The PDK used here is ASAP7 with modified .lib files: the timing, capacitance and power values were changed, while the .lef, .gds and wire RC files are unchanged. All results below are for the modified .lib, and differ from what the original PDK gives.

===== src/rtl/bcd_updown_counter.sv =====
// rtl/bcd_updown_counter.sv - loadable BCD up/down counter with wrap or saturate at the limits
module bcd_updown_counter #(
  parameter int DIGITS = 3,
  parameter bit WRAP   = 1'b1
) (
  input  logic                clk,
  input  logic                rst,
  input  logic                load,
  input  logic [4*DIGITS-1:0] din,
  input  logic                en,
  input  logic                up,
  output logic [4*DIGITS-1:0] count,
  output logic                V,
  output logic                err,
  output logic                tc
);

  localparam int W = 4 * DIGITS;

  logic [W-1:0]      inc_val;
  logic [W-1:0]      dec_val;
  logic [DIGITS:0]   carry;
  logic [DIGITS:0]   borrow;
  logic [DIGITS-1:0] nine_d;
  logic [DIGITS-1:0] zero_d;
  logic [DIGITS-1:0] bad_d;
  logic              all_nines;
  logic              all_zero;
  logic              din_ok;

  assign carry[0]  = 1'b1;
  assign borrow[0] = 1'b1;

  // carry[k]/borrow[k] mean every lower digit rolls over, so digit k must step
  for (genvar k = 0; k < DIGITS; k++) begin : g_digit
    logic [3:0] d;
    logic [3:0] l;

    assign d            = count[4*k +: 4];
    assign l            = din[4*k +: 4];
    assign nine_d[k]    = (d == 4'd9);
    assign zero_d[k]    = (d == 4'd0);
    assign bad_d[k]     = (l > 4'd9);
    assign carry[k+1]   = carry[k] & nine_d[k];
    assign borrow[k+1]  = borrow[k] & zero_d[k];
    assign inc_val[4*k +: 4] = !carry[k]  ? d : (nine_d[k] ? 4'd0 : d + 4'd1);
    assign dec_val[4*k +: 4] = !borrow[k] ? d : (zero_d[k] ? 4'd9 : d - 4'd1);
  end

  assign all_nines = carry[DIGITS];
  assign all_zero  = borrow[DIGITS];
  assign din_ok    = ~|bad_d;
  assign tc        = up ? all_nines : all_zero;

  always_ff @(posedge clk) begin
    if (rst) begin
      count <= '0;
      V     <= 1'b0;
      err   <= 1'b0;
    end else begin
      V   <= 1'b0;
      err <= 1'b0;
      if (load) begin
        if (din_ok) begin
          count <= din;
        end else begin
          err <= 1'b1;
        end
      end else if (en) begin
        // the digit chain already yields the wrapped value at the limits
        if (up) begin
          V <= all_nines;
          if (!(all_nines && !WRAP)) begin
            count <= inc_val;
          end
        end else begin
          V <= all_zero;
          if (!(all_zero && !WRAP)) begin
            count <= dec_val;
          end
        end
      end
    end
  end

endmodule


===== config.mk =====
export PLATFORM = asap7
export DESIGN_NAME = bcd_updown_counter
export DESIGN_NICKNAME = d
export VERILOG_FILES = /design/src/rtl/bcd_updown_counter.sv
export SDC_FILE = /design/constraint.sdc
export NUM_CORES = 1
export LEC_CHECK = 0
export ABC_CLOCK_PERIOD_IN_PS = 315
export BC_NLDM_LIB_FILES = /design/modified/asap7sc7p5t_AO_RVT_FF_nldm_211120.lib /design/modified/asap7sc7p5t_INVBUF_RVT_FF_nldm_220122.lib /design/modified/asap7sc7p5t_OA_RVT_FF_nldm_211120.lib /design/modified/asap7sc7p5t_SIMPLE_RVT_FF_nldm_211120.lib /design/modified/asap7sc7p5t_SEQ_RVT_FF_nldm_220123.lib
export BUFFER_PORTS_ARGS = -buffer_cell BUFx2_ASAP7_75t_R
export CAP_MARGIN = 40
export CELL_PAD_IN_SITES_DETAIL_PLACEMENT = 1
export CELL_PAD_IN_SITES_GLOBAL_PLACEMENT = 1
export CORE_MARGIN = 1
export CORE_UTILIZATION = 44
export CORNER = BC
export CTS_BUF_LIST = BUFx2_ASAP7_75t_R
export DETAILED_ROUTE_END_ITERATION = 6
export GPL_TIMING_DRIVEN = 0
export HOLD_SLACK_MARGIN = 6.0
export MAX_ROUTING_LAYER = M5
export PLACE_DENSITY = 0.81
export SYNTH_ARGS = -nofsm -noshare
export SYNTH_HDL_FRONTEND = slang
export SYNTH_SLANG_ARGS = --single-unit

===== constraint.sdc =====
# times in ps, capacitances in fF
create_clock -name clk -period 315 [get_ports clk]
set_clock_uncertainty 10 [all_clocks]
set_input_delay 63 -clock clk [delete_from_list [all_inputs] [get_ports clk]]
set_output_delay 63 -clock clk [all_outputs]
set_load 10 [all_outputs]

===== asap7_excerpts/config.mk =====
# From asap7/config.mk (excerpt)
# A value set with ?= is a default, which the design's own settings replace.
export DONT_USE_CELLS          = *x1p*_ASAP7* *xp*_ASAP7*
export DONT_USE_CELLS          += SDF* ICG*
export PLACE_DENSITY ?= 0.60
export MIN_ROUTING_LAYER       ?= M2
export MIN_CLK_ROUTING_LAYER   ?= M4
export MAX_ROUTING_LAYER       ?= M7

===== asap7_excerpts/tech.lef =====
# From asap7/lef/asap7_tech_1x_201209.lef (excerpt)
LAYER M1
  TYPE ROUTING ;
  DIRECTION VERTICAL ;
  PITCH 0.036 ;
  WIDTH 0.018 ;
END M1
LAYER M2
  TYPE ROUTING ;
  DIRECTION HORIZONTAL ;
  WIDTH 0.018 ;
  PITCH 0.045 0.036 ;
END M2
LAYER M3
  TYPE ROUTING ;
  DIRECTION VERTICAL ;
  PITCH 0.036 ;
  WIDTH 0.018 ;
END M3
LAYER M4
  TYPE ROUTING ;
  DIRECTION HORIZONTAL ;
  PITCH 0.048 ;
  WIDTH 0.024 ;
END M4
LAYER M5
  TYPE ROUTING ;
  DIRECTION VERTICAL ;
  PITCH 0.048 ;
  WIDTH 0.024 ;
END M5
LAYER M6
  TYPE ROUTING ;
  DIRECTION HORIZONTAL ;
  PITCH 0.064 ;
  WIDTH 0.032 ;
END M6
LAYER M7
  TYPE ROUTING ;
  DIRECTION VERTICAL ;
  PITCH 0.064 ;
  WIDTH 0.032 ;
  TYPE ROUTING ;
  DIRECTION VERTICAL ;
END M7
# From asap7/lef/asap7sc7p5t_28_R_1x_220121a.lef (excerpt)
SITE asap7sc7p5t
  CLASS CORE ;
  SIZE 0.054 BY 0.270 ;
END asap7sc7p5t

===== asap7_excerpts/setRC.tcl =====
# From asap7/setRC.tcl (excerpt)
# Resistance in kohm and capacitance in fF, per um of wire. Final timing uses extracted values instead.
set_layer_rc -layer M2 -resistance 4.62311E-02 -capacitance 1.84542E-01
set_layer_rc -layer M3 -resistance 3.63251E-02 -capacitance 1.53955E-01
set_layer_rc -layer M4 -resistance 2.03083E-02 -capacitance 1.89434E-01
set_layer_rc -layer M5 -resistance 1.93005E-02 -capacitance 1.71593E-01
set_layer_rc -layer M6 -resistance 1.18619E-02 -capacitance 1.76146E-01
set_layer_rc -layer M7 -resistance 1.25311E-02 -capacitance 1.47030E-01
set_wire_rc -signal -resistance 3.23151E-02 -capacitance 1.73323E-01
set_wire_rc -clock -resistance 5.13971E-02 -capacitance 1.44549E-01

===== asap7_excerpts/modified/cells.lib =====
/* modified .lib: these are not the original PDK's values */
/* Excerpt of the modified library that the flow read. It holds, for a selection of cell families,
   the type with the most total area after synthesis of run 1. Some cells of the worst setup path
   after layout of run 1 are included. Some of that path's arcs have their delay table, with only
   the index points near the path's slews and loads. Of an arc's conditions, only those that set its
   delay on the path are kept. Further tables are examples, with their first few index points only.
   All files have the units and conditions of the first. Other cells, attributes and tables are
   omitted. */
/* /design/modified/asap7sc7p5t_AO_RVT_FF_nldm_211120.lib (modified) */
library (asap7sc7p5t_AO_RVT_FF_nldm_211120) {
  delay_model : table_lookup;
  capacitive_load_unit (1,ff);
  leakage_power_unit : "1pW";
  time_unit : "1ps";
  voltage_unit : "1V";
  nom_voltage : 0.77;
  lu_table_template (delay_template_7x7_x1) {
    variable_1 : input_net_transition;
    variable_2 : total_output_net_capacitance;
  }
  cell (AO31x2_ASAP7_75t_R) {
    area : 0.23328;
    leakage_power () {
      value : 155.906;
    }
    pin (Y) {
      direction : output;
      function : "(A1 * A2 * A3) + (B)";
    }
    pin (A1) {
      direction : input;
      capacitance : 0.927458;
    }
    pin (A2) {
      direction : input;
      capacitance : 0.868252;
    }
    pin (A3) {
      direction : input;
      capacitance : 0.8607;
    }
    pin (B) {
      direction : input;
      capacitance : 0.746978;
    }
  }
  cell (AO32x1_ASAP7_75t_R) {
    area : 0.11664;
    pin (Y) {
      direction : output;
      function : "(A1 * A2 * A3) + (B1 * B2)";
      timing () {
        related_pin : "B1";
        timing_sense : positive_unate;
        timing_type : combinational;
        when : "(A1 * A2 * !A3 * B2)";
        cell_rise (delay_template_7x7_x1) {
          index_1 ("10, 20, 40");
          index_2 ("0.72, 1.44");
          values ( \
            "22.3543, 25.7389", \
            "25.6098, 28.9883", \
            "30.6067, 34.0651" \
          );
        }
      }
    }
    pin (A1) {
      direction : input;
      capacitance : 0.41695;
    }
    pin (A2) {
      direction : input;
      capacitance : 0.352303;
    }
    pin (A3) {
      direction : input;
      capacitance : 0.388086;
    }
    pin (B1) {
      direction : input;
      capacitance : 0.364432;
    }
    pin (B2) {
      direction : input;
      capacitance : 0.332317;
    }
  }
}
/* /design/modified/asap7sc7p5t_INVBUF_RVT_FF_nldm_220122.lib (modified) */
library (asap7sc7p5t_INVBUF_RVT_FF_nldm_211120) {
  lu_table_template (delay_template_7x7_x1) {
    variable_1 : input_net_transition;
    variable_2 : total_output_net_capacitance;
  }
  cell (BUFx3_ASAP7_75t_R) {
    area : 0.08748;
    leakage_power () {
      value : 194.393;
    }
    pin (Y) {
      direction : output;
      function : "A";
    }
    pin (A) {
      direction : input;
      capacitance : 0.492394;
    }
  }
  cell (BUFx6f_ASAP7_75t_R) {
    area : 0.1458;
    pin (Y) {
      direction : output;
      function : "A";
      timing () {
        related_pin : "A";
        timing_sense : positive_unate;
        timing_type : combinational;
        cell_rise (delay_template_7x7_x1) {
          index_1 ("5, 10, 20, 40, 80");
          index_2 ("2.88, 5.76, 11.52");
          values ( \
            "17.8874, 20.6053, 25.3053", \
            "20.4083, 23.1125, 27.7717", \
            "24.4646, 27.2002, 31.8795", \
            "30.0218, 32.8339, 37.6306", \
            "37.2286, 40.2077, 45.1645" \
          );
        }
      }
    }
    pin (A) {
      direction : input;
      capacitance : 0.946544;
    }
  }
  cell (INVx1_ASAP7_75t_R) {
    area : 0.04374;
    leakage_power () {
      value : 51.2074;
    }
    pin (Y) {
      direction : output;
      function : "!A";
      timing () {
        related_pin : "A";
        timing_sense : negative_unate;
        timing_type : combinational;
        cell_rise (delay_template_7x7_x1) {
          index_1 ("5, 10");
          index_2 ("0.72, 1.44, 2.88");
          values ( \
            "7.25876, 10.0188, 15.4234", \
            "9.32443, 12.3691, 17.7494" \
          );
        }
      }
    }
    pin (A) {
      direction : input;
      capacitance : 0.50595;
    }
  }
}
/* /design/modified/asap7sc7p5t_OA_RVT_FF_nldm_211120.lib (modified) */
library (asap7sc7p5t_OA_RVT_FF_nldm_211120) {
  lu_table_template (delay_template_7x7_x1) {
    variable_1 : input_net_transition;
    variable_2 : total_output_net_capacitance;
  }
  power_lut_template (power_template_7x7_x1) {
    variable_1 : input_transition_time;
    variable_2 : total_output_net_capacitance;
  }
  cell (OA211x2_ASAP7_75t_R) {
    area : 0.11664;
    leakage_power () {
      value : 147.226;
    }
    pin (Y) {
      direction : output;
      function : "(A1 * B * C) + (A2 * B * C)";
      timing () {
        related_pin : "A1";
        timing_sense : positive_unate;
        timing_type : combinational;
        cell_rise (delay_template_7x7_x1) {
          index_1 ("5, 10");
          index_2 ("1.44, 2.88");
          values ( \
            "19.7462, 22.6884", \
            "21.1943, 24.0389" \
          );
        }
      }
      internal_power () {
        related_pin : "C";
        when : "(!A1 * A2 * B)";
        rise_power (power_template_7x7_x1) {
          index_1 ("5, 10, 20");
          index_2 ("1.44, 2.88");
          values ( \
            "0.386994, 0.39711", \
            "0.383405, 0.393179", \
            "0.37895, 0.387208" \
          );
        }
      }
    }
    pin (A1) {
      direction : input;
      capacitance : 0.508696;
    }
    pin (A2) {
      direction : input;
      capacitance : 0.536194;
    }
    pin (B) {
      direction : input;
      capacitance : 0.410796;
    }
    pin (C) {
      direction : input;
      capacitance : 0.420425;
    }
  }
}
/* /design/modified/asap7sc7p5t_SIMPLE_RVT_FF_nldm_211120.lib (modified) */
library (asap7sc7p5t_SIMPLE_RVT_FF_nldm_250407) {
  lu_table_template (delay_template_7x7) {
    variable_1 : input_net_transition;
    variable_2 : total_output_net_capacitance;
  }
  power_lut_template (power_template_7x7) {
    variable_1 : input_transition_time;
    variable_2 : total_output_net_capacitance;
  }
  cell (AND3x1_ASAP7_75t_R) {
    area : 0.08748;
    cell_leakage_power : 87.6959;
    leakage_power () {
      value : 87.6959;
    }
    pin (Y) {
      direction : output;
      function : "(A * B * C)";
    }
    pin (A) {
      direction : input;
      capacitance : 0.542257;
    }
    pin (B) {
      direction : input;
      capacitance : 0.508331;
    }
    pin (C) {
      direction : input;
      capacitance : 0.535696;
    }
  }
  cell (AND3x2_ASAP7_75t_R) {
    area : 0.10206;
    pin (Y) {
      direction : output;
      function : "(A * B * C)";
      timing () {
        related_pin : "C";
        timing_sense : positive_unate;
        timing_type : combinational;
        cell_rise (delay_template_7x7) {
          index_1 ("10, 20");
          index_2 ("1.44, 2.88, 5.76");
          values ( \
            "26.2989, 29.8704, 35.8016", \
            "27.8576, 31.4309, 37.352" \
          );
        }
      }
    }
    pin (A) {
      direction : input;
      capacitance : 0.542925;
    }
    pin (B) {
      direction : input;
      capacitance : 0.508238;
    }
    pin (C) {
      direction : input;
      capacitance : 0.53578;
    }
  }
  cell (NAND2x1_ASAP7_75t_R) {
    area : 0.08748;
    cell_leakage_power : 86.1669;
    leakage_power () {
      value : 86.1669;
    }
    pin (Y) {
      direction : output;
      function : "(!A) + (!B)";
      timing () {
        related_pin : "A";
        timing_sense : negative_unate;
        timing_type : combinational;
        cell_rise (delay_template_7x7) {
          index_1 ("5, 10");
          index_2 ("0.72, 1.44, 2.88");
          values ( \
            "9.15083, 11.5135, 16.1062", \
            "11.0849, 13.4617, 18.0856" \
          );
        }
      }
    }
    pin (A) {
      direction : input;
      capacitance : 1.03582;
    }
    pin (B) {
      direction : input;
      capacitance : 1.03733;
    }
  }
  cell (NOR2x1_ASAP7_75t_R) {
    area : 0.08748;
    cell_leakage_power : 55.5062;
    leakage_power () {
      value : 55.5062;
    }
    pin (Y) {
      direction : output;
      function : "(!A * !B)";
      timing () {
        related_pin : "A";
        timing_sense : negative_unate;
        timing_type : combinational;
        cell_rise (delay_template_7x7) {
          index_1 ("5, 10, 20");
          index_2 ("0.72, 1.44");
          values ( \
            "12.0814, 15.4451", \
            "14.2515, 17.7225", \
            "17.0472, 21.1856" \
          );
        }
      }
      internal_power () {
        related_pin : "B";
        rise_power (power_template_7x7) {
          index_1 ("5, 10, 20");
          index_2 ("0.72, 1.44, 2.88");
          values ( \
            "0.559466, 0.572395, 0.582794", \
            "0.545091, 0.555813, 0.569943", \
            "0.542551, 0.547991, 0.557003" \
          );
        }
      }
    }
    pin (A) {
      direction : input;
      capacitance : 0.947813;
    }
    pin (B) {
      direction : input;
      capacitance : 0.960645;
    }
  }
  cell (OR3x1_ASAP7_75t_R) {
    area : 0.08748;
    cell_leakage_power : 72.8067;
    leakage_power () {
      value : 72.8067;
    }
    pin (Y) {
      direction : output;
      function : "(A) + (B) + (C)";
      timing () {
        related_pin : "A";
        timing_sense : positive_unate;
        timing_type : combinational;
        cell_rise (delay_template_7x7) {
          index_1 ("5, 10, 20");
          index_2 ("0.72, 1.44");
          values ( \
            "16.0767, 19.4264", \
            "18.3414, 21.6954", \
            "21.4349, 24.8371" \
          );
        }
      }
    }
    pin (A) {
      direction : input;
      capacitance : 0.457587;
    }
    pin (B) {
      direction : input;
      capacitance : 0.429231;
    }
    pin (C) {
      direction : input;
      capacitance : 0.452388;
    }
  }
  cell (XOR2x2_ASAP7_75t_R) {
    area : 0.16038;
    cell_leakage_power : 242.889;
    leakage_power () {
      value : 242.889;
    }
    pin (Y) {
      direction : output;
      function : "(A * !B) + (!A * B)";
      timing () {
        related_pin : "A";
        timing_sense : non_unate;
        timing_type : combinational;
        cell_rise (delay_template_7x7) {
          index_1 ("5, 10, 20");
          index_2 ("1.44, 2.88, 5.76");
          values ( \
            "28.8692, 32.1002, 37.6002", \
            "30.703, 33.9391, 39.4381", \
            "33.8923, 37.1311, 42.6335" \
          );
        }
      }
    }
    pin (A) {
      direction : input;
      capacitance : 0.716995;
    }
    pin (B) {
      direction : input;
      capacitance : 0.778853;
    }
  }
}
/* /design/modified/asap7sc7p5t_SEQ_RVT_FF_nldm_220123.lib (modified) */
library (asap7sc7p5t_SEQ_RVT_FF_nldm_220123) {
  lu_table_template (delay_template_7x7) {
    variable_1 : input_net_transition;
    variable_2 : total_output_net_capacitance;
  }
  power_lut_template (passive_power_template_7x1) {
    variable_1 : input_transition_time;
  }
  cell (DFFHQNx1_ASAP7_75t_R) {
    area : 0.2916;
    leakage_power () {
      value : 149.191;
    }
    pin (QN) {
      direction : output;
      function : "IQN";
      timing () {
        related_pin : "CLK";
        timing_sense : non_unate;
        timing_type : rising_edge;
        cell_rise (delay_template_7x7) {
          index_1 ("10, 20, 40, 80");
          index_2 ("0.72, 1.44");
          values ( \
            "55.1114, 60.2461", \
            "59.1111, 64.311", \
            "64.8921, 70.1016", \
            "72.4174, 77.6265" \
          );
        }
      }
    }
    pin (CLK) {
      direction : input;
      capacitance : 0.51679;
      internal_power () {
        when : "(!D * !QN)";
        fall_power (passive_power_template_7x1) {
          index_1 ("5, 10");
          values ( \
            "1.1533, 1.14399" \
          );
        }
      }
    }
    pin (D) {
      direction : input;
      capacitance : 0.615136;
    }
    ff (IQN,IQNN) {
      clocked_on : "CLK";
      next_state : "!D";
    }
  }
}

(results with the modified .lib)
== Word-level counts from Yosys, hierarchy flattened ==
Index checks and enable logic that the tools add are counted.

* Order comparisons: 3
* Bitwise logic cells: 6
* Muxes and demuxes: 16
* Add/subtract/negate cells: 6
* Equality and inequality tests: 6
* Reductions and logical operators: 12

{| class="wikitable"
|+ Operator list
! operator !! number
|-
| 2-to-1 mux 12 bit || 4
|-
| 2-to-1 mux 4 bit || 10
|-
| adder 4 x 1 -> 4 bit (second input constant) || 3
|-
| == test 4 bit (second input constant) || 3
|-
| greater-than comparator 4 bit (second input constant) || 3
|-
| zero test 4 bit || 3
|-
| subtractor 4 x 1 -> 4 bit (second input constant) || 3
|-
| AND reduction 4 bit || 2
|-
| != test 3 x 2 -> 1 bit (second input constant) || 2
|-
| nonzero test 3 bit || 2
|-
| OR reduction 3 bit || 2
|-
| AND 1 bit || 4
|-
| 2-to-1 mux 1 bit || 2
|-
| != test 2 bit (second input constant) || 1
|-
| inverter 1 bit || 2
|-
| AND reduction 2 bit || 1
|-
| nonzero test 2 bit || 1
|-
| OR reduction 2 bit || 1
|}

* Register bits: 14
* Input port bits: 17
* Output and inout port bits: 15
* Logic and storage cells: 54

== Depth between registers and ports, before layout ==
Gate-level depths: netlist of run 1.

* Depth after elaboration: 6
* Depth in mapped cells: 7
* Depth with buffers taken out: 5

== Worst setup path after synthesis of run 1 ==
OpenSTA, ideal clock, no wires.

* Kind: register to output
* Start: reg count[4]
* End: out tc
* Stages on the path, launching flop included: 6
* Required time: 242.0 ps
* Buffers on the path: 1
* Arrival time: 221.1 ps
* Slack: 20.9 ps
* Cells stage by stage: DFFHQNx1 -> BUFx6f -> INVx2 -> AND5x1 -> AO32x1 -> AND3x2

* Word-level cells in the longest chain between the ends: 4
* Elaborated cells on any way between the ends: 7
* Classes of those cells: 1 x eq/ne; 1 x mux; 4 x bitwise; 1 x reduce/logical

{| class="wikitable"
|+ RTL lines
! item !! RTL line !! source
|-
| start, declared || 12 || <nowiki>output logic [4*DIGITS-1:0] count,</nowiki>
|-
| start signal, assigned || 65 || <nowiki>count <= din;</nowiki>
|-
| start signal, assigned || 74 || <nowiki>count <= inc_val;</nowiki>
|-
| start signal, assigned || 79 || <nowiki>count <= dec_val;</nowiki>
|-
| == test 4 bit or zero test 4 bit (tied branches) || 41, 42 ||
|-
| AND 1 bit, on equally long branches (2 in series) || 44, 45 ||
|-
| 2-to-1 mux 1 bit * || 53 || <nowiki>assign tc = up ? all_nines : all_zero;</nowiki>
|-
| end, declared || 15 || <nowiki>output logic tc</nowiki>
|}

Every way passes the cells marked *; elsewhere a longest branch is shown, timed or not.

== Worst setup path in the final report of run 1 ==
Ends and elaborated chain as after synthesis.

== The excerpt's cells in the synthesized netlist of run 1 ==
{| class="wikitable"
|+ Instances and area
! cell !! number !! area of all instances (sq um)
|-
| DFFHQNx1 || 14 || 4.082
|-
| OA211x2 || 14 || 1.633
|-
| NOR2x1 || 12 || 1.050
|-
| OR3x1 || 11 || 0.962
|-
| AO31x2 || 4 || 0.933
|-
| AND3x1 || 9 || 0.787
|-
| INVx1 || 14 || 0.612
|-
| BUFx3 || 6 || 0.525
|-
| NAND2x1 || 6 || 0.525
|-
| BUFx6f || 3 || 0.437
|-
| AO32x1 || 3 || 0.350
|-
| XOR2x2 || 2 || 0.321
|-
| AND3x2 || 1 || 0.102
|-
| other types (23) || 82 || 8.792
|-
| all cells || 181 || 21.112
|}

== Worst setup path after layout of run 1, arc by arc ==
With extracted wires. A load is pins plus wire; the timer also models wire resistance, so a delay can differ from the table's value at that load.

* Kind: register to output
* Clock arrival at the launching flip-flop: 50.5 ps

{| class="wikitable"
|+ Arcs
! cell !! arc !! edges !! input wire delay (ps) !! input slew (ps) !! fanout !! load (fF) !! cell delay (ps)
|-
| DFFHQNx1 || CLK -> QN || rise -> rise || 0.0 || 30.5 || 1 || 0.98 || 64.0
|-
| BUFx6f || A -> Y || rise -> rise || 0.1 || 22.0 || 3 || 2.84 || 24.9
|-
| AND3x1 || A -> Y || rise -> rise || 0.3 || 10.6 || 1 || 0.69 || 21.2
|-
| AND5x1 || A -> Y || rise -> rise || 0.1 || 11.1 || 2 || 1.12 || 33.3
|-
| AO32x1 || B1 -> Y || rise -> rise || 0.1 || 18.4 || 1 || 1.22 || 27.4
|-
| AND3x2 || C -> Y || rise -> rise || 0.2 || 15.7 || 2 || 1.61 || 27.6
|-
| BUFx6f || A -> Y || rise -> rise || 0.1 || 14.0 || 1 || 10.13 || 27.8
|}

* Arrival time: 278.4 ps
* Required time: 242.0 ps
* Slack: -36.4 ps

(results with the modified .lib)
==> metrics.yaml, run 1 <==
synth_cell_types: 36
clock-sinks: 14
ys_top_cells_by_area: "DFFHQNx1 (19%), OA211x2 (7.7%), OA21x2 (6.3%)"
layout-drive-gt1-share_pct: 51.4
gr-total-overflow: 0
wl_per_cell_um: 2.05
placed_area_um2: 24.7
ioPinCount: 32
area_delta_synth_final_pct: 21.3
cts-hold-fix-buffers: 0
post-route-cell-area_um2: 25.6
dpl.hpwl_um: 425
leakagePower_nw: 21.7
final_common_cell: "BUFx2"
grt_pass1_wl_um: 891
drc: 0
grt_start_max_net_pins: 11
r2r-end: "count[6]"
diodes: 0
via_count: 1896
crit_path_end_kind: "output pin"
track_usage_pct: 11.5
final.period_utilization_pct: 112
gp_congestion: 0.596
vias_per_cell: 7.02
layout_setup_ws_ps: -36.4
tightest_slew_ps: 61.8
slew_viol_final: 0
synth_top_area_share_pct: 19.3
finish.utilization_pct: 55.3
root_buffer: "BUFx2"
nets: 238
synth_flop_cell: "DFFHQNx1"
drtPass1Iterations: 3
postSynth.asyncResetShare_pct: 0
start_util_pct: 45.6
pre_cts_ws_ps: -20.3
ant_nets: 0
final-hold-violation-count: 0
yosysSeqAreaShare_pct: 19.3
crit_start: "count[4]"
totalPowerFinal_mw: 0.315
multiInputGateArea_um2: 14.4
hold_path.class: "input pin to flop"
endpoint: "tc"
core_um2: 46.3
failed_checks: "setup timing"
slew_headroom_pct: 80.7
max_freq_mhz: 2850
max_cap_viol_count: 0
synth_area_leader_cell: "DFFHQNx1"
htree_levels: 1
yosysWarnings: 1
num-fill-cells: 373
outcome: "finished, violations left"
synth-seq-cells: 14
die_w_um: 8.93
clockBufferDepth: 2
avgSynthCellArea_um2: 0.117
r2r_start: "count[0]"
period_minus_slack_ps: 351
reg2reg_depth: 8
numCtsBuffers: 3
critPathLaunchType: "flop"
fp-row-count: 25
die-area_um2: 79.7
clkTransAtPathRegs_ps: 34
path_class: "flop to output pin"
rsz0062_at_grt: "true"
critPathMaxFanout: 3
cp.required_ps: 242
cts_tree: "built"
final_cell_mix: "BUFx2 (34), BUFx3 (17), DFFHQNx1 (14), INVx1 (14), OA211x2 (14)"
clk_latency_ps: 52
final-setup-viol-count: 1
p_per_area_mw_per_mm2: 12300
drt_iter0_drc: 50
max-vdd-ir-drop_mv: 1.80
arrival_ps: 278
seq_area_um2: 4.08
syn-cell-area_um2: 21.1
totalWireLength_um: 554
grt_pass1_vias: 1901
synth_nets: 198
syn_inst: 181
tns_ps: -36.4
r2r_slack_ps: 33
die_h_um: 8.93
io_buffers: 29
## worst min path at each step
stage	start	endpoint	slack, ps	cells past startpoint
2_1_floorplan	rst	count[2]	44	1
3_3_place_gp	rst	count[2]	72	2
3_5_place_dp	rst	count[2]	72	2
4_1_cts	rst	count[2]	12	2
5_1_grt	rst	count[2]	11	2
6_report	rst	count[2]	11	2
## layer usage
layer,wire length [µm],vias up,GRT usage (%),share of wire (%)
M7,0,-,-,0
M3,288,97,19.8,52
M4,42,17,0.944,7.6
M5,19,0,3.02,3.4
M2,204,1045,18.4,37
M6,0,0,-,0
M1,-,737,-,-
## Yosys cell counts, types with 3 or more instances
cell type	number
AND2x2	8
AND3x1	9
AND5x1	3
AO21x1	10
AO221x1	3
AO31x2	4
AO32x1	3
AOI21x1	5
BUFx2	7
BUFx3	6
BUFx6f	3
DFFHQNx1	14
INVx1	14
INVx2	4
NAND2x1	6
NOR2x1	12
OA211x2	14
OA21x2	13
OAI21x1	6
OR2x2	3
OR3x1	11
OR4x1	5
## cell families after synthesis
| group | synth area share [%] |
|---|---|
| AO/OA/AOI/OAI | 40.7 |
| XOR/XNOR | 1.52 |
| buffers and inverters | 12.4 |
| flip-flops | 19.3 |
| AND/OR/NAND/NOR | 26.0 |
## what timing repair did
action | in CTS | in global routing
setup buffers | 9 | 1
gates resized for setup | 11 | 1
setup endpoints to repair | 1 | 4
pin swaps | 4 | 3
## worst max-delay path, stage by stage (launching register included)
cell and delay [ps]:
DFFHQNx1 64, BUFx6f 25, AND3x1 21, AND5x1 33
AO32x1 27, AND3x2 28, BUFx6f 28
## metrics by stage
stage	instances	hold slack (ps)
floorplan	181	43.7
global placement	260	72.0
detailed placement	260	72.2
CTS	273	11.8
global route	270	11.1
finish	270	11.0
## flip-flops by register name, indices dropped and copies added (netlist names)
register	count
count	12
V	1
err	1
## where the power goes
group / switching (mW) / internal [mW]
clock: 0.0234 / 0.0187
sequential: 0.00250 / 0.117
combinational: 0.0661 / 0.0872
total: 0.0920 / 0.223
## final cells by class
class / count / area share [%]
sequential: 14 / 15.9
tap: 50 / 5.69
timing repair buffer: 39 / 12.1
inverter: 19 / 3.64
multi-input combinational: 130 / 56.3
clock buffer: 3 / 0.854
clock inverter: 1 / 0.228
buffer: 14 / 5.24
Power figures use the tool's default switching activity.
==> run 2: changes to the inputs <==
--- a/config.mk
+++ b/config.mk
@@ -14,11 +14,10 @@
 export CORE_MARGIN = 1
 export CORE_UTILIZATION = 44
 export CORNER = BC
-export CTS_BUF_LIST = BUFx2_ASAP7_75t_R
+export CTS_BUF_LIST = BUFx4_ASAP7_75t_R BUFx8_ASAP7_75t_R
 export DETAILED_ROUTE_END_ITERATION = 6
 export GPL_TIMING_DRIVEN = 0
 export HOLD_SLACK_MARGIN = 6.0
-export MAX_ROUTING_LAYER = M5
 export PLACE_DENSITY = 0.81
 export SYNTH_ARGS = -nofsm -noshare
 export SYNTH_HDL_FRONTEND = slang
(results with the modified .lib)
==> run 2 against run 1 <==
  * The run still ends with setup timing unresolved
  * Combinational power increased by 3%
  * Design area increased by 1.8%
  * Sequential share of layout area down 0.29 points
  * Register-to-register slack improved by 2 ps
==> metrics.yaml, run 2 (same netlist as run 1, synthesis figures left out) <==
fp-row-count: 25  # unchanged
period_minus_slack_ps: 359  # +7.42 ps
drt_iter0_drc: 40  # -20%
r2r-end: "count[6]"
htree_levels: 1  # unchanged
totalWireLength_um: 557  # +0.54%
final_common_cell: "BUFx2"
max_cap_viol_count: 0  # unchanged
clockBufferDepth: 2  # unchanged
internal_power_mw: 0.239  # +7.2%
cts_tree: "built"
area_delta_synth_final_pct: 23.5
grt_start_max_net_pins: 11  # unchanged
p_sw_mw: 0.0925  # +0.55%
clk_latency_ps: 61  # +9 ps
reg2reg_depth: 8  # unchanged
gp_congestion: 0.531  # -11%
max_flop_register: "count"
reg_top3: "count (12), V (1), err (1)"
die_w_um: 8.93  # unchanged
layout_setup_ws_ps: -43.8  # -7.42 ps
largest_reg_flops: 12  # unchanged
outcome: "finished, violations left"
m3_wirelength_um: 274  # -4.9%
core_um2: 46.3  # unchanged
power_frac_comb_pct: 47.3  # -1.4 points
wl_m2_um: 196  # -3.9%
drc: 0  # unchanged
pwr-share-seq_pct: 35.9  # -2.0 points
final-hold-violation-count: 0  # unchanged
final_cell_mix: "BUFx2 (31), BUFx3 (16), DFFHQNx1 (14), INVx1 (14), OA211x2 (14)"
die_h_um: 8.93  # unchanged
vias_per_cell: 7.01  # -0.11%
final.period_utilization_pct: 114  # +2.4 points
clkTransAtPathRegs_ps: 23  # -11 ps
cp.required_ps: 242  # about the same
finish.utilization_pct: 56.3  # +1.0 points
diodes: 0  # unchanged
critPathMaxFanout: 3  # unchanged
gr-total-overflow: 0  # unchanged
path_class: "flop to output pin"
layout-drive-gt1-share_pct: 51.8  # +0.44 points
track_usage_pct: 8.86  # -2.6 points
io_buffers: 29  # unchanged
slew_headroom_pct: 80.9  # +0.20 points
r2r_start: "count[0]"
grt_pass1_wl_um: 893  # +0.22%
final-setup-viol-count: 1  # unchanged
slew_viol_final: 0  # unchanged
nets: 240  # +0.84%
tightest_slew_ps: 61.2  # -0.630 ps
seq_area_um2: 4.08  # unchanged
fin_cells: 272  # +0.74%
die-area_um2: 79.7  # unchanged
grt_pass1_vias: 1926  # +1.3%
crit_path_end_kind: "output pin"
multiInputGateArea_um2: 14.4  # unchanged
dp_cells: 260  # unchanged
hold_depth: 3  # +1
start_util_pct: 45.6  # unchanged
max-vdd-ir-drop_mv: 1.91  # +6.4%
crit_start: "count[4]"
clock-sinks: 14  # unchanged
max_freq_mhz: 2790  # -2.1%
wl_per_cell_um: 2.05  # -0.20%
totalPowerFinal_mw: 0.331  # +5.3%
r2r_slack_ps: 35  # +2 ps
clkPwrFrac_pct: 16.8  # +3.4 points
critPathLaunchType: "flop"
netSwitchingFraction_pct: 27.9  # -1.3 points
pre_cts_ws_ps: -20.2  # +0.0517 ps
leakagePower_nw: 22.4  # +3.6%
m4_length_um: 54  # +29%
ant_nets: 0  # unchanged
p_per_area_mw_per_mm2: 12700  # +3.4%
arrival_ps: 286  # +7 ps
endpoint: "tc"
drtPass1Iterations: 4  # +1
via_count: 1908  # +0.63%
numCtsBuffers: 3  # unchanged
highest_layer: "M5"
num-fill-cells: 375  # +0.54%
failed_checks: "setup timing"
rsz0062_at_grt: "true"
hold_path.class: "input pin to flop"
dpl.hpwl_um: 425  # unchanged
ioPinCount: 32  # unchanged
root_buffer: "BUFx4"
run 2: cell count changes in the layout (fill, tap and decap cells not counted):
cell    change
BUFx2       -3
BUFx4       +3
BUFx6f      +3
BUFx3       -1
INVx4       -1
INVx6       +1
run 2: area by class of cell:
cell class / count / area share [%]
clock buffers: 3 / 1.17
plain buffers: 14 / 5.15
flip-flops and latches: 14 / 15.7
inverters: 19 / 3.69
multi-input cells: 130 / 55.3
clock inverters: 1 / 0.224
well taps: 50 / 5.59
repair buffers: 41 / 13.3
run 2: worst min-delay path by stage:
stage / start / end / slack, ps
after floorplan: rst / count[2] / 44
after global placement: rst / count[2] / 72
after detailed placement: rst / count[2] / 72
after CTS: rst / count[2] / 23
after global routing: rst / count[2] / 22
final: rst / count[2] / 21
run 2: power by group through the flow:
stage	clock network [mW]	logic (mW)	registers [mW]
floorplan	0	0.122	0.122
global placement	0	0.144	0.123
detailed placement	0	0.145	0.123
CTS	0.0559	0.160	0.119
global route	0.0583	0.161	0.119
finish	0.0557	0.157	0.119
run 2: critical path, stage by stage, from the launching register on:
cell,delay (ps)
DFFHQNx1,61
BUFx6f,25
AND3x1,22
AND5x1,33
AO32x1,28
AND3x2,28
BUFx6f,28
run 2: routing by layer:
layer | global-route usage [%] | vias up
M2 | 18.2 | 1031
M6 | 0 | 0
M5 | 4.01 | 0
M4 | 1.94 | 29
M7 | 0 | -
M3 | 18.7 | 107
M1 | - | 741
run 2: repair_timing:
action	4_1_cts	5_1_grt
hold buffers	1	0
pin swaps	5	3
gates resized for setup	17	4
setup endpoints to repair	1	6
hold endpoints to repair	1	0
setup buffers	9	2
run 2: through the flow:
stage               setup TNS [ps]  hold slack [ps]  cell area [µm²]
floorplan                        0             43.7             21.1
global placement             -17.2             72.0             24.7
detailed placement           -20.2             72.2             24.7
CTS                          -45.0             22.5             26.4
global route                 -51.3             22.2             26.1
finish                       -43.8             21.4             26.1
==> run 3: changes to the inputs <==
==> config.mk (replaced) <==
export PLATFORM = asap7
export DESIGN_NAME = bcd_updown_counter
export DESIGN_NICKNAME = d
export VERILOG_FILES = /design/src/rtl/bcd_updown_counter.sv
export SDC_FILE = /design/constraint.sdc
export NUM_CORES = 1
export LEC_CHECK = 0
export ABC_CLOCK_PERIOD_IN_PS = 310
export BC_NLDM_LIB_FILES = /design/modified/asap7sc7p5t_AO_RVT_FF_nldm_211120.lib /design/modified/asap7sc7p5t_INVBUF_RVT_FF_nldm_220122.lib /design/modified/asap7sc7p5t_OA_RVT_FF_nldm_211120.lib /design/modified/asap7sc7p5t_SIMPLE_RVT_FF_nldm_211120.lib /design/modified/asap7sc7p5t_SEQ_RVT_FF_nldm_220123.lib
export BUFFER_PORTS_ARGS = -buffer_cell BUFx2_ASAP7_75t_R
export CAP_MARGIN = 40
export CELL_PAD_IN_SITES_DETAIL_PLACEMENT = 1
export CELL_PAD_IN_SITES_GLOBAL_PLACEMENT = 1
export CORE_MARGIN = 1
export CORE_UTILIZATION = 40
export CORNER = BC
export CTS_BUF_LIST = BUFx4_ASAP7_75t_R BUFx8_ASAP7_75t_R
export DETAILED_ROUTE_END_ITERATION = 6
export GPL_TIMING_DRIVEN = 0
export HOLD_SLACK_MARGIN = 6.0
export PLACE_DENSITY = 0.78
export SYNTH_ARGS = -nofsm -noshare
export SYNTH_HDL_FRONTEND = slang
export SYNTH_SLANG_ARGS = --single-unit
==> constraint.sdc (replaced) <==
# times in ps, capacitances in fF
create_clock -name clk -period 310 [get_ports clk]
set_clock_uncertainty 10 [all_clocks]
set_input_delay 62 -clock clk [delete_from_list [all_inputs] [get_ports clk]]
set_output_delay 62 -clock clk [all_outputs]
set_load 10 [all_outputs]
(results with the modified .lib)
==> run 3 against run 2 <==
  * The run still ends with setup timing unresolved
  * Sequential share of layout area shrank 0.070 points
  * Critical path depth did not move
  * Worst hold slack worse by 0.97 ps
  * Highest routed layer unchanged
  * Critical path type unchanged
  * Utilization is 4.8 points lower
  * Sequential cell count did not move
  * Combinational power about the same
  * Non-clock buffer count shrank 1
  * Largest power group unchanged
  * Register-to-register slack gained 5 ps
==> metrics.yaml, run 3 (same netlist as run 1, synthesis figures left out) <==
clkTransAtPathRegs_ps: 24  # about the same
clock-sinks: 14  # unchanged
area_delta_synth_final_pct: 24.0
fp-row-count: 26  # +4.0%
worstPathCellList: "BUFx6f > AND3x1 > AND5x1 > AO32x1 > AND3x2 > BUFx6f"
clockBufferDepth: 2  # unchanged
netSwitchingFraction_pct: 28.0  # +0.087 points
htree_levels: 1  # unchanged
ant_nets: 0  # unchanged
io_buffers: 29  # unchanged
gp_congestion: 0.515  # -2.9%
drt_iter0_drc: 42  # +5.0%
max_freq_mhz: 2800
critPathLaunchType: "flop"
largest_reg_flops: 12  # unchanged
crit_path_end_kind: "output pin"
reg_top3: "count (12), V (1), err (1)"
cts_tree: "built"
root_buffer: "BUFx4"
grt_pass1_wl_um: 892  # -0.11%
die-area_um2: 85.8  # +7.7%
placed_area_um2: 24.7  # +0.24%
ioPinCount: 32  # unchanged
critPathMaxFanout: 4  # +1
clkPwrFrac_pct: 17.0  # +0.2 points
pre_cts_ws_ps: -22.6  # -2.38 ps
final-setup-viol-count: 1  # unchanged
core_um2: 50.8  # +9.7%
slew_viol_final: 0  # unchanged
max_cap_viol_count: 0  # unchanged
failed_checks: "setup timing"
clk_latency_ps: 62  # about the same
max-vdd-ir-drop_mv: 2.63  # +38%
vias_per_cell: 7.02  # +0.10%
cpMostUsedCell: "BUFx6f"
final_common_cell: "BUFx2"
dpl.hpwl_um: 421  # -0.80%
final-hold-violation-count: 0  # unchanged
hold_path.class: "input pin to flop"
die_h_um: 9.26  # +3.8%
period_minus_slack_ps: 358
layout-drive-gt1-share_pct: 52.5  # +0.69 points
track_usage_pct: 8.02  # -0.84 points
rsz0062_at_grt: "true"
max_flop_register: "count"
final.period_utilization_pct: 115
power_frac_comb_pct: 47.3  # about the same
totalWireLength_um: 550  # -1.3%
slowest_delay_ps: 62  # about the same
outcome: "finished, violations left"
grt_start_max_net_pins: 11  # unchanged
numCtsBuffers: 3  # unchanged
wl_per_cell_um: 2.01  # -1.6%
gr-total-overflow: 0  # unchanged
start_util_pct: 41.6  # -4.0 points
tns_ps: -47.7  # -3.85 ps
layout_setup_ws_ps: -47.7  # -3.85 ps
path_class: "flop to output pin"
diodes: 0  # unchanged
cp.required_ps: 238  # -4 ps
p_per_area_mw_per_mm2: 12900  # +1.6%
tightest_slew_ps: 61.0  # -0.121 ps
leakagePower_nw: 22.7  # +1.2%
r2r_slack_ps: 40  # +5 ps
nets: 239  # -0.42%
arrival_ps: 286  # about the same
pwr-share-seq_pct: 35.7  # -0.2 points
final_cell_mix: "BUFx2 (29), DFFHQNx1 (14), BUFx3 (14), OA211x2 (14), OA21x2 (13)"
p_sw_mw: 0.0947  # +2.4%
totalPowerFinal_mw: 0.338  # +2.0%
slew_headroom_pct: 80.9  # about the same
via_count: 1917  # +0.47%
grt_pass1_vias: 1923  # -0.16%
crit_slowest_cell: "DFFHQNx1"
drc: 0  # unchanged
internal_power_mw: 0.243  # +1.9%
drtPass1Iterations: 2  # -2
die_w_um: 9.26  # +3.8%
post-route-cell-area_um2: 26.2  # +0.45%
-- run 3: cell types whose count changed in the layout (fill, tap and decap cells not counted), sizes merged --
cell / change
BUF: -1
-- run 3: final cells by class --
class	instances	area (µm²)
clock buffers	3	0.306
clock inverters	1	0.0583
inverters	19	0.962
repair buffers	39	3.37
multi-input cells	130	14.4
plain buffers	15	1.49
flip-flops and latches	14	4.08
fillers	400	24.6
well taps	52	1.52
-- run 3: layer usage --
metal / vias to the layer above / wire [µm] / GRT usage [%]
M1: 739 / - / -
M2: 1064 / 216 / 17.3
M3: 99 / 275 / 16.9
M4: 15 / 38 / 1.61
M5: 0 / 19 / 2.86
M6: 0 / 0 / 0
M7: - / 0 / 0
-- run 3: power groups by stage --
stage	combinational, mW	clock (mW)	sequential, mW
after floorplan	0.124	0	0.124
after global placement	0.146	0	0.125
after CTS	0.163	0.0571	0.121
after global routing	0.164	0.0593	0.121
final	0.160	0.0573	0.121
after detailed placement	0.148	0	0.125
-- run 3: path summary, 6_finish.rpt --
path              depth (start not counted)       end  startpoint
setup reg to reg                          8  count[6]    count[4]
setup / recovery                          6        tc    count[4]
hold / removal                            3  count[2]         rst
hold reg to reg                           2  count[8]    count[8]
-- run 3: critical path: cells and delay by family, from the launching register on --
kind | cells | cell delay [ps]
and+or+nand+nor | 3 | 82
DFF | 1 | 62
buffers and inverters | 2 | 53
AOI/OAI and AO/OA | 1 | 26
-- run 3: repair_timing --
item                                    CTS  global route
endpoints found under the setup margin    1             5
gates resized for setup                  21             4
pin swaps                                 5             3
hold endpoints to repair                  1             0
hold buffers                              1             0
setup buffers                             9             0
-- run 3: stage by stage --
| step | instances | utilization (%) | hold slack (ps) |
|---|---|---|---|
| after detailed placement | 262 | 48.7 | 71.8 |
| after CTS | 276 | 52.2 | 22.4 |
| after global placement | 262 | 48.7 | 71.6 |
| final | 273 | 51.5 | 20.4 |
| after floorplan | 181 | - | 42.7 |
| after global routing | 273 | 51.5 | 22.3 |
